===== src/rtl/fetch_pkg.sv =====
`default_nettype none
// ==== fetch_pkg : shared constants and types for the instruction fetch stage ====
// Rev 1.0
package fetch_pkg;

    localparam int          FETCH_XLEN       = 32;
    localparam logic [31:0] NOP_INST         = 32'h0000_0013;
    localparam logic [31:0] DEFAULT_RESET_PC = 32'h0000_0000;

    typedef enum logic [1:0] {
        ST_IDLE = 2'd0,
        ST_REQ  = 2'd1,
        ST_WAIT = 2'd2,
        ST_DROP = 2'd3
    } fetch_state_t;

    typedef struct packed {
        logic [FETCH_XLEN-1:0] pc;
        logic [31:0]           inst;
    } fetch_entry_t;

endpackage
`default_nettype wire


===== src/rtl/fetch_buffer.sv =====
`default_nettype none
// ==== fetch_buffer : small power-of-two FIFO of {pc, inst}; flush beats push/pop ====
// Rev 1.0
module fetch_buffer #(
    parameter int               DEPTH     = 2,
    parameter int               WIDTH     = 64,
    parameter logic [WIDTH-1:0] RESET_VAL = '0
) (
    input  logic                     clk,
    input  logic                     rst,
    input  logic                     push,
    input  logic [WIDTH-1:0]         push_data,
    input  logic                     pop,
    input  logic                     flush,
    output logic [WIDTH-1:0]         head,
    output logic [$clog2(DEPTH):0]   count,
    output logic                     full,
    output logic                     empty
);

    localparam int PTR_W = $clog2(DEPTH);
    localparam int CNT_W = PTR_W + 1;

    logic [WIDTH-1:0] mem [DEPTH];
    logic [PTR_W-1:0] wr_ptr;
    logic [PTR_W-1:0] rd_ptr;
    logic             do_push;
    logic             do_pop;

    assign empty   = (count == '0);
    assign full    = (count == CNT_W'(DEPTH));
    assign do_pop  = pop && !empty;
    assign do_push = push && (!full || do_pop);
    assign head    = mem[rd_ptr];

    // Storage is reset so the head pc/inst read a defined value before the first push.
    always_ff @(posedge clk or posedge rst) begin
        if (rst) begin
            wr_ptr <= '0;
            rd_ptr <= '0;
            count  <= '0;
            for (int i = 0; i < DEPTH; i++) begin
                mem[i] <= RESET_VAL;
            end
        end else if (flush) begin
            wr_ptr <= '0;
            rd_ptr <= '0;
            count  <= '0;
        end else begin
            if (do_push) begin
                mem[wr_ptr] <= push_data;
                wr_ptr      <= wr_ptr + PTR_W'(1);
            end
            if (do_pop) begin
                rd_ptr <= rd_ptr + PTR_W'(1);
            end
            case ({do_push, do_pop})
                2'b10:   count <= count + CNT_W'(1);
                2'b01:   count <= count - CNT_W'(1);
                default: count <= count;
            endcase
        end
    end

endmodule
`default_nettype wire


===== src/rtl/instr_fetch_unit.sv =====
`default_nettype none
// ==== instr_fetch_unit : RV32 fetch stage - PC, single-outstanding imem fetch, instruction buffer ====
// Rev 1.0
module instr_fetch_unit
    import fetch_pkg::*;
#(
    parameter int              XLEN      = 32,
    parameter logic [XLEN-1:0] RESET_PC  = DEFAULT_RESET_PC,
    parameter int              BUF_DEPTH = 2
) (
    input  logic            clk,
    input  logic            rst,
    output logic            imem_req,
    output logic [XLEN-1:0] imem_addr,
    input  logic            imem_ready,
    input  logic            imem_rvalid,
    input  logic [XLEN-1:0] imem_rdata,
    input  logic            PCsrc,
    input  logic [XLEN-1:0] branch_target,
    input  logic            stall,
    output logic [31:0]     inst,
    output logic [XLEN-1:0] inst_pc,
    output logic            inst_valid
);

    localparam int              CNT_W   = $clog2(BUF_DEPTH) + 1;
    localparam int              ENTRY_W = XLEN + 32;
    localparam logic [XLEN-1:0] PC_STEP = XLEN'(4);

    fetch_state_t       state;
    fetch_state_t       state_nxt;
    logic [XLEN-1:0]    fetch_pc;
    logic [XLEN-1:0]    fetch_pc_nxt;
    logic [CNT_W-1:0]   buf_count;
    logic [CNT_W-1:0]   wait_fill;
    logic               buf_full;
    logic               buf_empty;
    logic               push;
    logic               pop;
    logic               accept;
    logic               in_flight;
    logic [ENTRY_W-1:0] head;
    logic               target_unused;

    assign target_unused = ^branch_target[1:0];

    assign pop       = !buf_empty && !stall;
    // Occupancy once the returning word lands; another fetch is allowed only if a slot stays free.
    assign wait_fill = buf_count + CNT_W'(1) - CNT_W'(pop);
    assign imem_req  = ((state == ST_REQ) && !buf_full) ||
                       ((state == ST_WAIT) && imem_rvalid && (wait_fill < CNT_W'(BUF_DEPTH)));
    assign accept    = imem_req && imem_ready;
    assign in_flight = accept || (((state == ST_WAIT) || (state == ST_DROP)) && !imem_rvalid);
    assign push      = (state == ST_WAIT) && imem_rvalid;
    assign imem_addr = fetch_pc;

    always_comb begin
        state_nxt    = state;
        fetch_pc_nxt = fetch_pc;
        if (accept) begin
            fetch_pc_nxt = fetch_pc + PC_STEP;
        end
        case (state)
            ST_IDLE: state_nxt = ST_REQ;
            ST_REQ:  if (accept) state_nxt = ST_WAIT;
            ST_WAIT: if (imem_rvalid) state_nxt = accept ? ST_WAIT : ST_REQ;
            ST_DROP: if (imem_rvalid) state_nxt = ST_REQ;
            default: state_nxt = ST_IDLE;
        endcase
        // Anything still in flight after a redirect is wrong-path and must be swallowed.
        if (PCsrc) begin
            fetch_pc_nxt = {branch_target[XLEN-1:2], 2'b00};
            state_nxt    = in_flight ? ST_DROP : ST_REQ;
        end
    end

    always_ff @(posedge clk or posedge rst) begin
        if (rst) begin
            state    <= ST_IDLE;
            fetch_pc <= RESET_PC;
        end else begin
            state    <= state_nxt;
            fetch_pc <= fetch_pc_nxt;
        end
    end

    // In WAIT the outstanding word's address is one step behind fetch_pc.
    fetch_buffer #(
        .DEPTH     (BUF_DEPTH),
        .WIDTH     (ENTRY_W),
        .RESET_VAL ({RESET_PC, NOP_INST})
    ) u_buf (
        .clk       (clk),
        .rst       (rst),
        .push      (push),
        .push_data ({fetch_pc - PC_STEP, imem_rdata}),
        .pop       (pop),
        .flush     (PCsrc),
        .head      (head),
        .count     (buf_count),
        .full      (buf_full),
        .empty     (buf_empty)
    );

    assign inst_valid = !buf_empty;
    assign inst       = buf_empty ? NOP_INST : head[31:0];
    assign inst_pc    = head[ENTRY_W-1:32];

endmodule
`default_nettype wire


===== config.mk =====
export PLATFORM = asap7
export DESIGN_NAME = instr_fetch_unit
export DESIGN_NICKNAME = d
export VERILOG_FILES = /design/src/rtl/fetch_pkg.sv /design/src/rtl/fetch_buffer.sv /design/src/rtl/instr_fetch_unit.sv
export SDC_FILE = /design/constraint.sdc
export NUM_CORES = 1
export LEC_CHECK = 0
export ABC_AREA = 0
export BUFFER_PORTS_ARGS = -buffer_cell BUFx2_ASAP7_75t_R
export CORE_MARGIN = 1.2
export CORE_UTILIZATION = 50
export CORNER = BC
export DETAILED_ROUTE_END_ITERATION = 10
export PLACE_DENSITY_LB_ADDON = 0.3
export SLEW_MARGIN = 40
export SYNTH_ARGS = -nofsm -noshare
export SYNTH_HDL_FRONTEND = slang
export SYNTH_HIERARCHICAL = 1
export SYNTH_MINIMUM_KEEP_SIZE = 0
export SYNTH_SLANG_ARGS = --single-unit

===== constraint.sdc =====
# times in ps, capacitances in fF
create_clock -name clk -period 450 [get_ports clk]
set_clock_uncertainty 10 [all_clocks]
set_input_delay 45 -clock clk [delete_from_list [all_inputs] [get_ports clk]]
set_output_delay 45 -clock clk [all_outputs]
set_load 0.5 [all_outputs]

# Word-level counts from Yosys, hierarchy flattened
# Index checks and enable logic that the tools add are counted.
[totals]
regBits = 166
in_bits = 70
[classes]
n_reduce_logical = 25
n_eq_ne = 9
order_cmp = 4
bitwise_logic = 3
addsub = 7
muxes = 22
[ops]
columns = ["operator", "count"]
rows = [
  ["64-bit two-way mux", 4],
  ["128-bit bitwise mux", 1],
  ["32-bit two-way mux", 3],
  ["64-bit demux with 1-bit select", 1],
  ["32-bit by 3-bit adder with 32-bit output (second input constant)", 1],
  ["32-bit by 3-bit subtractor with 32-bit output (second input constant)", 1],
  ["2-bit two-way mux", 7],
  ["1-bit logical AND", 9],
  ["3-bit != test (second input constant)", 3],
  ["2-bit == test (second input constant)", 4],
  ["2-bit case mux with 4 select lines", 1],
  ["2-bit nonzero test", 3],
  ["2-bit by 1-bit == test with 1-bit output (second input constant)", 2],
  ["2-bit >= comparator (second input constant)", 2],
  ["1-bit zero test", 4],
  ["2-bit zero test", 2],
  ["1-bit logical OR", 4],
  ["1-bit two-way mux", 4],
  ["1-bit NOT with 2-bit output", 2],
  ["2-bit case mux with 2 select lines", 1],
  ["3-bit AND reduction", 1],
  ["3-bit nonzero test", 1],
  ["1-bit adder (second input constant)", 2],
  ["2-bit by 1-bit adder with 2-bit output (second input constant)", 1],
  ["6 further kinds", 6],
]

# Longest topological paths before layout
# Gate-level depths: netlist of the first run.
[depth]
word_depth = 12
depth_mapped = 9
ltp_nobuf = 8

# By module
# Netlist of the first run, hierarchy kept.
[by_module_without_submodules]
columns = ["mod", "seq_area_each_um2", "area_per_inst_um2", "cells_each", "instances"]
rows = [
  ["fetch_buffer", 50.039, 101.214, 728, 1],
  ["instr_fetch_unit", 12.131, 41.640, 336, 1],
]

# Worst setup path after synthesis of the first run
# OpenSTA, ideal clock, no wires.
[synth_path]
path_type = "reg2reg"
from = "reg fetch_pc[2], in the netlist imem_addr[2]"
to = "reg u_buf/mem[63] (netlist name)"
path_slack_ps = 164.8
n_path_buf = 1
required_ps = 425.3
arrival_time_ps = 260.5
path_stages_with_launch = 10
period_less_slack_ps = 285.2
path_cell_list = "DFFASRHQNx1 BUFx4f AND4x1 AND5x1 AND4x1 AND4x1 AND2x2 XNOR2x2 OR3x1 OA21x2"
[synth_between]
elab_chain_len = 2
[synth_lines]
columns = ["item", "line", "source"]
rows = [
  ["start, declared", "instr_fetch_unit.sv:32", "logic [XLEN-1:0] fetch_pc;"],
  ["start signal, assigned", "instr_fetch_unit.sv:83", "fetch_pc <= fetch_pc_nxt;"],
  ["32-bit by 3-bit subtractor with 32-bit output", "instr_fetch_unit.sv:96", ".push_data ({fetch_pc - PC_STEP, imem_rdata}),"],
  ["128-bit bitwise mux", "fetch_buffer.sv:51", "mem[wr_ptr] <= push_data;"],
  ["end signal, assigned by index", "fetch_buffer.sv:51", ""],
  ["end, declared", "fetch_buffer.sv:24", "logic [WIDTH-1:0] mem [DEPTH];"],
]
# No other way between the ends.
# A chain may end at the register's enable or synchronous reset.

# Worst setup path in the final report of the first run
[layout_path]
from = "reg u_buf.rd_ptr"
to = "out inst[29]"
[layout_between]
elab_chain_len = 5
[layout_lines]
columns = ["item", "line", "source"]
rows = [
  ["start, declared", "fetch_buffer.sv:26", "logic [PTR_W-1:0] rd_ptr;"],
  ["start signal, assigned", "fetch_buffer.sv:55", "rd_ptr <= rd_ptr + PTR_W'(1);"],
  ["1-bit NOT with 2-bit output (not written as such)", "fetch_buffer.sv:34", "assign head = mem[rd_ptr];"],
  ["64-bit two-way mux (not written as such) (3 in a row)", "fetch_buffer.sv:34", ""],
  ["via head[29]", "instr_fetch_unit.sv:42", "logic [ENTRY_W-1:0] head;"],
  ["32-bit two-way mux", "instr_fetch_unit.sv:106", "assign inst = buf_empty ? NOP_INST : head[31:0];"],
  ["end, declared", "instr_fetch_unit.sv:21", "output logic [31:0] inst,"],
]
# The timed path passes the listed nets, and every way through them passes these cells. The select of a mux whose other input is x is not followed.

==> results of run 1 <==
==> how the worst max path moves through the flow <==
stage / cells after the start / end
after floorplan: 1 / u_buf/mem[0]
after global placement: 8 / u_buf/mem[63]
after detailed placement: 8 / u_buf/mem[63]
after CTS: 5 / inst[20]
after global routing: 5 / inst[27]
final: 5 / inst[29]
==> per-stage QoR <==
stage | util | instance area, um^2 | hold slack (ps)
after CTS | 0.6101 | 172.1 | 1.403
final | 0.6101 | 172.1 | 2.249
after global routing | 0.6101 | 172.1 | 0.2143
after global placement | 0.5632 | 158.8 | 36.83
after detailed placement | 0.5656 | 159.5 | 37.86
after floorplan | - | 150.2 | 29.58
==> sequential cells by signal, indices dropped and copies added (netlist names) <==
name          flops
u_buf/count       2
u_buf/mem       128
state             2
imem_addr        30
u_buf/wr_ptr      1
u_buf/rd_ptr      1
==> layout make-up <==
class | instances | area [um^2]
Fill cell | 1550 | 110.0
Multi-Input combinational cell | 643 | 64.65
Sequential cell | 164 | 62.17
Timing Repair Buffer | 280 | 21.33
Inverter | 174 | 7.742
Tie cell | 170 | 7.436
Clock buffer | 20 | 4.010
Tap cell | 124 | 3.616
Clock inverter | 12 | 1.108
==> worst max-delay path, cell delays in order, from the launching register on <==
cell	delay, ps
DFFASRHQNx1	106
BUFx6f	42
NAND2x1	16
OA21x2	17
AND2x2	14
BUFx2	13
==> layout by cell type (no fill, tap or decap), drive strengths merged, types with 12 or more instances in the layout <==
master,n
OA21,196
XNOR2,52
BUF,300
OR4,16
TIEHI,164
OR3,83
DFFASRHQN,164
NAND2,68
AND4,13
INV,186
AND2,72
AO21,96
AND3,12
==> logic make-up (layout without fill, tap and decap cells) <==
| group | count (synthesis) | count (layout) | share of synthesized area |
|---|---|---|---|
| buffers and inverters | 254 | 486 | 0.1118 |
| other | 3 | 170 | 0.0009186 |
| DFF | 164 | 164 | 0.4352 |
| and+or+nand+nor | 282 | 282 | 0.1789 |
| xor gates and xnor gates | 54 | 54 | 0.06083 |
| AOI/OAI and AO/OA | 307 | 307 | 0.2124 |
==> metal layers <==
layer | part of all wire | global-route usage
M7 | 0 | 0
M6 | 0 | 0
M5 | 0.036 | 0.02737
M4 | 0.097 | 0.02485
M3 | 0.50 | 0.2219
M2 | 0.36 | 0.2369
==> where the power goes <==
| group | internal [mW] | switching [mW] | leakage, nW |
|---|---|---|---|
| logic | 0.501 | 0.287 | 67.2 |
| registers | 0.650 | 0.114 | 18.2 |
| clock network | 0.267 | 0.232 | 4.66 |
| total | 1.42 | 0.633 | 90.1 |
==> summary.txt, run 1 <==
Status
  – Status: complete, no violations

Global route
  – Largest net degree at the start of global routing: 66
  – Gr ovfl total: 0
  – Number of global-route vias before repair: 10203
  – Gr usage total: 0.1048
  – Global-route wire length before repair: 5000 um

Synthesis
  – Post-synth ARST share: 1.000
  – #FFs+latches synth: 164
  – Synth Instances: 1064
  – Area contributors post-synth: DFFASRHQNx1 44%, OA21x2 14%, AO21x1 5.9%
  – Synth cell types: 38
  – Synth Area per Inst: 0.1343 um^2
  – Ys flop type: DFFASRHQNx1
  – Synth cell count leaders: 196 x OA21x2, 171 x INVx1, 164 x DFFASRHQNx1
  – Post-synthesis sequential area ratio: 0.4352
  – Top-count cell post-synth: OA21x2
  – Yosys top cell area share: 0.4352
  – Mapped cell area: 142.9 um^2
  – Ys Warns: 33
  – Synth area leader: DFFASRHQNx1

Drt
  – Routed wl M3: 1597 um
  – DR WL/cell: 1.997 um
  – Final wirelength: 3170 um
  – Drt first pass iters: 4
  – WL M2: 1151 um
  – Vias/cell: 6.778
  – Vias: 10756
  – Remaining antenna violation count: 0
  – Post-route DRC violation count: 0
  – Starting DRC count in detailed routing: 201
  – M4 WL: 307 um

Die
  – Core Area: 282.0 um^2
  – Die width: 19.30 um
  – Starting Density: 0.5065
  – Num rows: 62
  – Chip Height: 19.30 um
  – IO Pins: 168
  – Total die area: 372.6 um^2

Timing
  – Final worst setup slack: 108.0 ps
  – Slew HR: 0.4598
  – Setup_tns: 0 ps
  – Tmin final: 342.0 ps
  – Max Freq: 2924 MHz
  – Unrepaired setup endpoints after global routing: no
  – Final Setup Violations: 0
  – Worst slew pin tran: 172.9 ps
  – Final Max Tran Viols: 0
  – Final hold violations: 0
  – Final worst path period share: 0.7600

Setup path
  – Worst Path Max Fanout: 38
  – FF-to-FF path depth: 8
  – Critical Path RT: 395 ps
  – CP startpoint: u_buf/rd_ptr
  – Crit end category: output pin
  – Terminus of the critical flop-to-flop path: u_buf/mem[63]
  – CP startpoint kind: flip-flop
  – WS Path Type: reg2out
  – Reg2reg setup slack: 130 ps
  – CP arrival: 287 ps
  – FF-to-FF Start: imem_addr[2]

Finish
  – Cell Count, Final, Fillers Out: 1587
  – Layout area overhead: 20.44%
  – Share of cells above drive strength 1: 0.4457
  – Nets@finish: 1520
  – N_diodes: 0

CTS
  – Worst-path clk slew: 17 ps
  – H-tree levels: 4
  – CTS root buf: BUFx4
  – Clock Latency Late Sink: 65 ps
  – Post-CTS resize count: 0
  – TritonCTS clock tree: done
  – CTS max path bufs: 2
  – CTS Buf Count: 17
  – Hold buffer count at cts: 102
  – Sinks on Clock Net: 164
  – Post-CTS setup buffers: 0

Min path
  – Hold path start: branch_target[31]
  – Hold WC Path Type: in2reg
  – Hold path endpoint: imem_addr[31]
  – Hold Crit Depth: 5

Power and ir drop
  – LEAKAGE: 90.07 nW
  – Max IR drop VDD: 3187 uV
  – Design Power: 2.052 mW
  – Pwr dens: 11930 nW/um^2

Placement
  – Port Buffers: 163
  – Hpwl dp: 1998 um
  – # placed instances: 1453
  – Setup WS pre-CTS: 134.5 ps
  – GPL Wtd Cong: 0.5476

Run
  – Max_cap viols: 0
Power figures use the tool's default switching activity.
==> run 2: changes to the inputs <==
==> constraint.sdc (replaced) <==
# times in ps, capacitances in fF
create_clock -name clk -period 340 [get_ports clk]
set_clock_uncertainty 10 [all_clocks]
set_input_delay 34 -clock clk [delete_from_list [all_inputs] [get_ports clk]]
set_output_delay 34 -clock clk [all_outputs]
set_load 0.5 [all_outputs]
==> summary.txt, run 2 (synthesis results as in run 1) <==
Status
  – Status: complete, no violations (unchanged)

Timing
  – Tmin final: 321.7 ps
  – Final Setup Violations: 0 (unchanged)
  – Setup_tns: 0 ps (unchanged)
  – Unrepaired setup endpoints after global routing: no (unchanged)
  – Final worst setup slack: 18.35 ps (was 108.0 ps)
  – Final Max Tran Viols: 0 (unchanged)
  – Final worst path period share: 0.9460
  – Final hold violations: 0 (unchanged)
  – Worst slew pin tran: 178.3 ps (was 172.9 ps)
  – Slew HR: 0.4427 (was 0.4598)
  – Max Freq: 3109 MHz

Drt
  – WL M2: 1152 um (was 1151 um)
  – Post-route DRC violation count: 0 (unchanged)
  – Vias: 11143 (was 10756)
  – Vias/cell: 6.680 (was 6.778)
  – Remaining antenna violation count: 0 (unchanged)
  – Final wirelength: 3208 um (was 3170 um)
  – DR WL/cell: 1.923 um (was 1.997 um)
  – M4 WL: 342 um (was 307 um)
  – Drt first pass iters: 4 (unchanged)
  – Routed wl M3: 1604 um (was 1597 um)
  – Starting DRC count in detailed routing: 236 (was 201)

Global route
  – Gr ovfl total: 0 (unchanged)
  – Largest net degree at the start of global routing: 66 (unchanged)
  – Global-route wire length before repair: 5046 um (was 5000 um)
  – Gr usage total: 0.1054 (was 0.1048)
  – Number of global-route vias before repair: 10195 (was 10203)

Setup path
  – CP startpoint kind: flip-flop (unchanged)
  – CP startpoint: u_buf/count[0] (was u_buf/rd_ptr)
  – Worst Path Max Fanout: 30 (was 38)
  – CP arrival: 278 ps (was 287 ps)
  – WS Path Type: reg2out (unchanged)
  – Critical Path RT: 296 ps (was 395 ps)
  – Crit end category: output pin (unchanged)
  – FF-to-FF path depth: 8 (unchanged)
  – FF-to-FF Start: imem_addr[11] (was imem_addr[2])

Finish
  – # fillers: 1520 (was 1550)
  – Commonest non-fill, non-tap cells in the layout: 339 x BUFx2, 196 x OA21x2, 169 x INVx1 (was 265 x BUFx2, 196 x OA21x2, 169 x INVx1)
  – Final instance area: 178.7 um^2 (was 172.1 um^2)
  – Nets@finish: 1601 (was 1520)
  – Max reg flops: 128 (unchanged)
  – Most flop-heavy register: u_buf/mem (unchanged)
  – Final core occ: 0.6336 (was 0.6101)
  – Layout area overhead: 25.09% (was 20.44%)
  – N_diodes: 0 (unchanged)
  – Commonest non-fill, non-tap cell in the layout: BUFx2 (unchanged)
  – Cell Count, Final, Fillers Out: 1668 (was 1587)
  – Share of cells above drive strength 1: 0.4747 (was 0.4457)

Die
  – Total die area: 372.6 um^2 (unchanged)
  – Chip Height: 19.30 um (unchanged)
  – IO Pins: 168 (unchanged)
  – Die width: 19.30 um (unchanged)
  – Core Area: 282.0 um^2 (unchanged)
  – Starting Density: 0.5065 (unchanged)
  – Num rows: 62 (unchanged)

Placement
  – Hpwl dp: 2018 um (was 1998 um)
  – Port Buffers: 163 (unchanged)
  – # placed instances: 1461 (was 1453)
  – Placed inst area: 160.1 um^2 (was 159.5 um^2)
  – Setup WS pre-CTS: 41.46 ps (was 134.5 ps)
  – GPL Wtd Cong: 0.5412 (was 0.5476)

CTS
  – Post-CTS setup buffers: 0 (unchanged)
  – Sinks on Clock Net: 164 (unchanged)
  – Worst-path clk slew: 13 ps (was 17 ps)
  – CTS max path bufs: 2 (unchanged)
  – CTS root buf: BUFx4 (unchanged)
  – Clock Latency Late Sink: 63 ps (was 65 ps)
  – TritonCTS clock tree: done (unchanged)
  – H-tree levels: 4 (unchanged)
  – CTS Buf Count: 17 (unchanged)
  – Post-CTS resize count: 0 (unchanged)

Power and ir drop
  – LEAKAGE: 94.61 nW (was 90.07 nW)
  – Pwr dens: 15830 nW/um^2 (was 11930 nW/um^2)
  – Max IR drop VDD: 4612 uV (was 3187 uV)

Run
  – Max_cap viols: 0 (unchanged)

Min path
  – Hold WC Path Type: in2reg (unchanged)
  – Hold Crit Depth: 4 (was 5)
  – Hold path start: imem_rdata[17] (was branch_target[31])
## run 2: area by class of cell
class	instances	area [um^2]	share of cell area
clock inverters	10	1.414	0.007915
well taps	124	3.616	0.02024
flip-flops and latches	164	62.17	0.3479
multi-input cells	643	64.65	0.3618
inverters	174	7.742	0.04333
repair buffers	361	27.29	0.1527
clock buffers	22	4.374	0.02448
tie cells	170	7.436	0.04161
## run 2: critical path: stages (launching register included)
cell	delay, ps
DFFASRHQNx1	60
AND2x2	30
INVx1	56
AND2x2	39
BUFx2	14
## run 2: final timing paths
| path | endpoint | slack [ps] |
|---|---|---|
| worst max-delay path | inst[23] | 18 |
| worst min-delay path | u_buf/mem[17] | 2 |
| worst max register to register | u_buf/mem[63] | 34 |
| worst min register to register | u_buf/mem[16] | 39 |
| max in group asynchronous | u_buf/mem[63] | 207 |
| min in group asynchronous | u_buf/mem[46] | 7 |
## run 2: per-stage QoR
stage                     power [mW]  hold slack [ps]
after global routing           2.923          0.01801
after detailed placement       2.048            35.68
after floorplan                1.852            18.58
after global placement         2.036            35.51
after CTS                      2.826           0.1042
final                          2.829            2.344
## run 2: power breakdown
group	total, mW	leakage [nW]	switching (mW)	internal (mW)
logic	1.13	71.5	0.409	0.725
registers	1.01	18.2	0.145	0.861
clock network	0.689	4.94	0.308	0.382
## run 2: layer usage
metal  part of all wire  track usage
M2                 0.36       0.2468
M3                 0.50       0.2181
M4                 0.11      0.02506
M5                0.034      0.02517
M6                    0            0
M7                    0            0
## run 2: what timing repair did
| action | 4_1_cts | 5_1_grt |
|---|---|---|
| endpoints found under the hold margin | 143 | 16 |
| hold buffers | 162 | 13 |
| endpoints found under the setup margin | 0 | 0 |
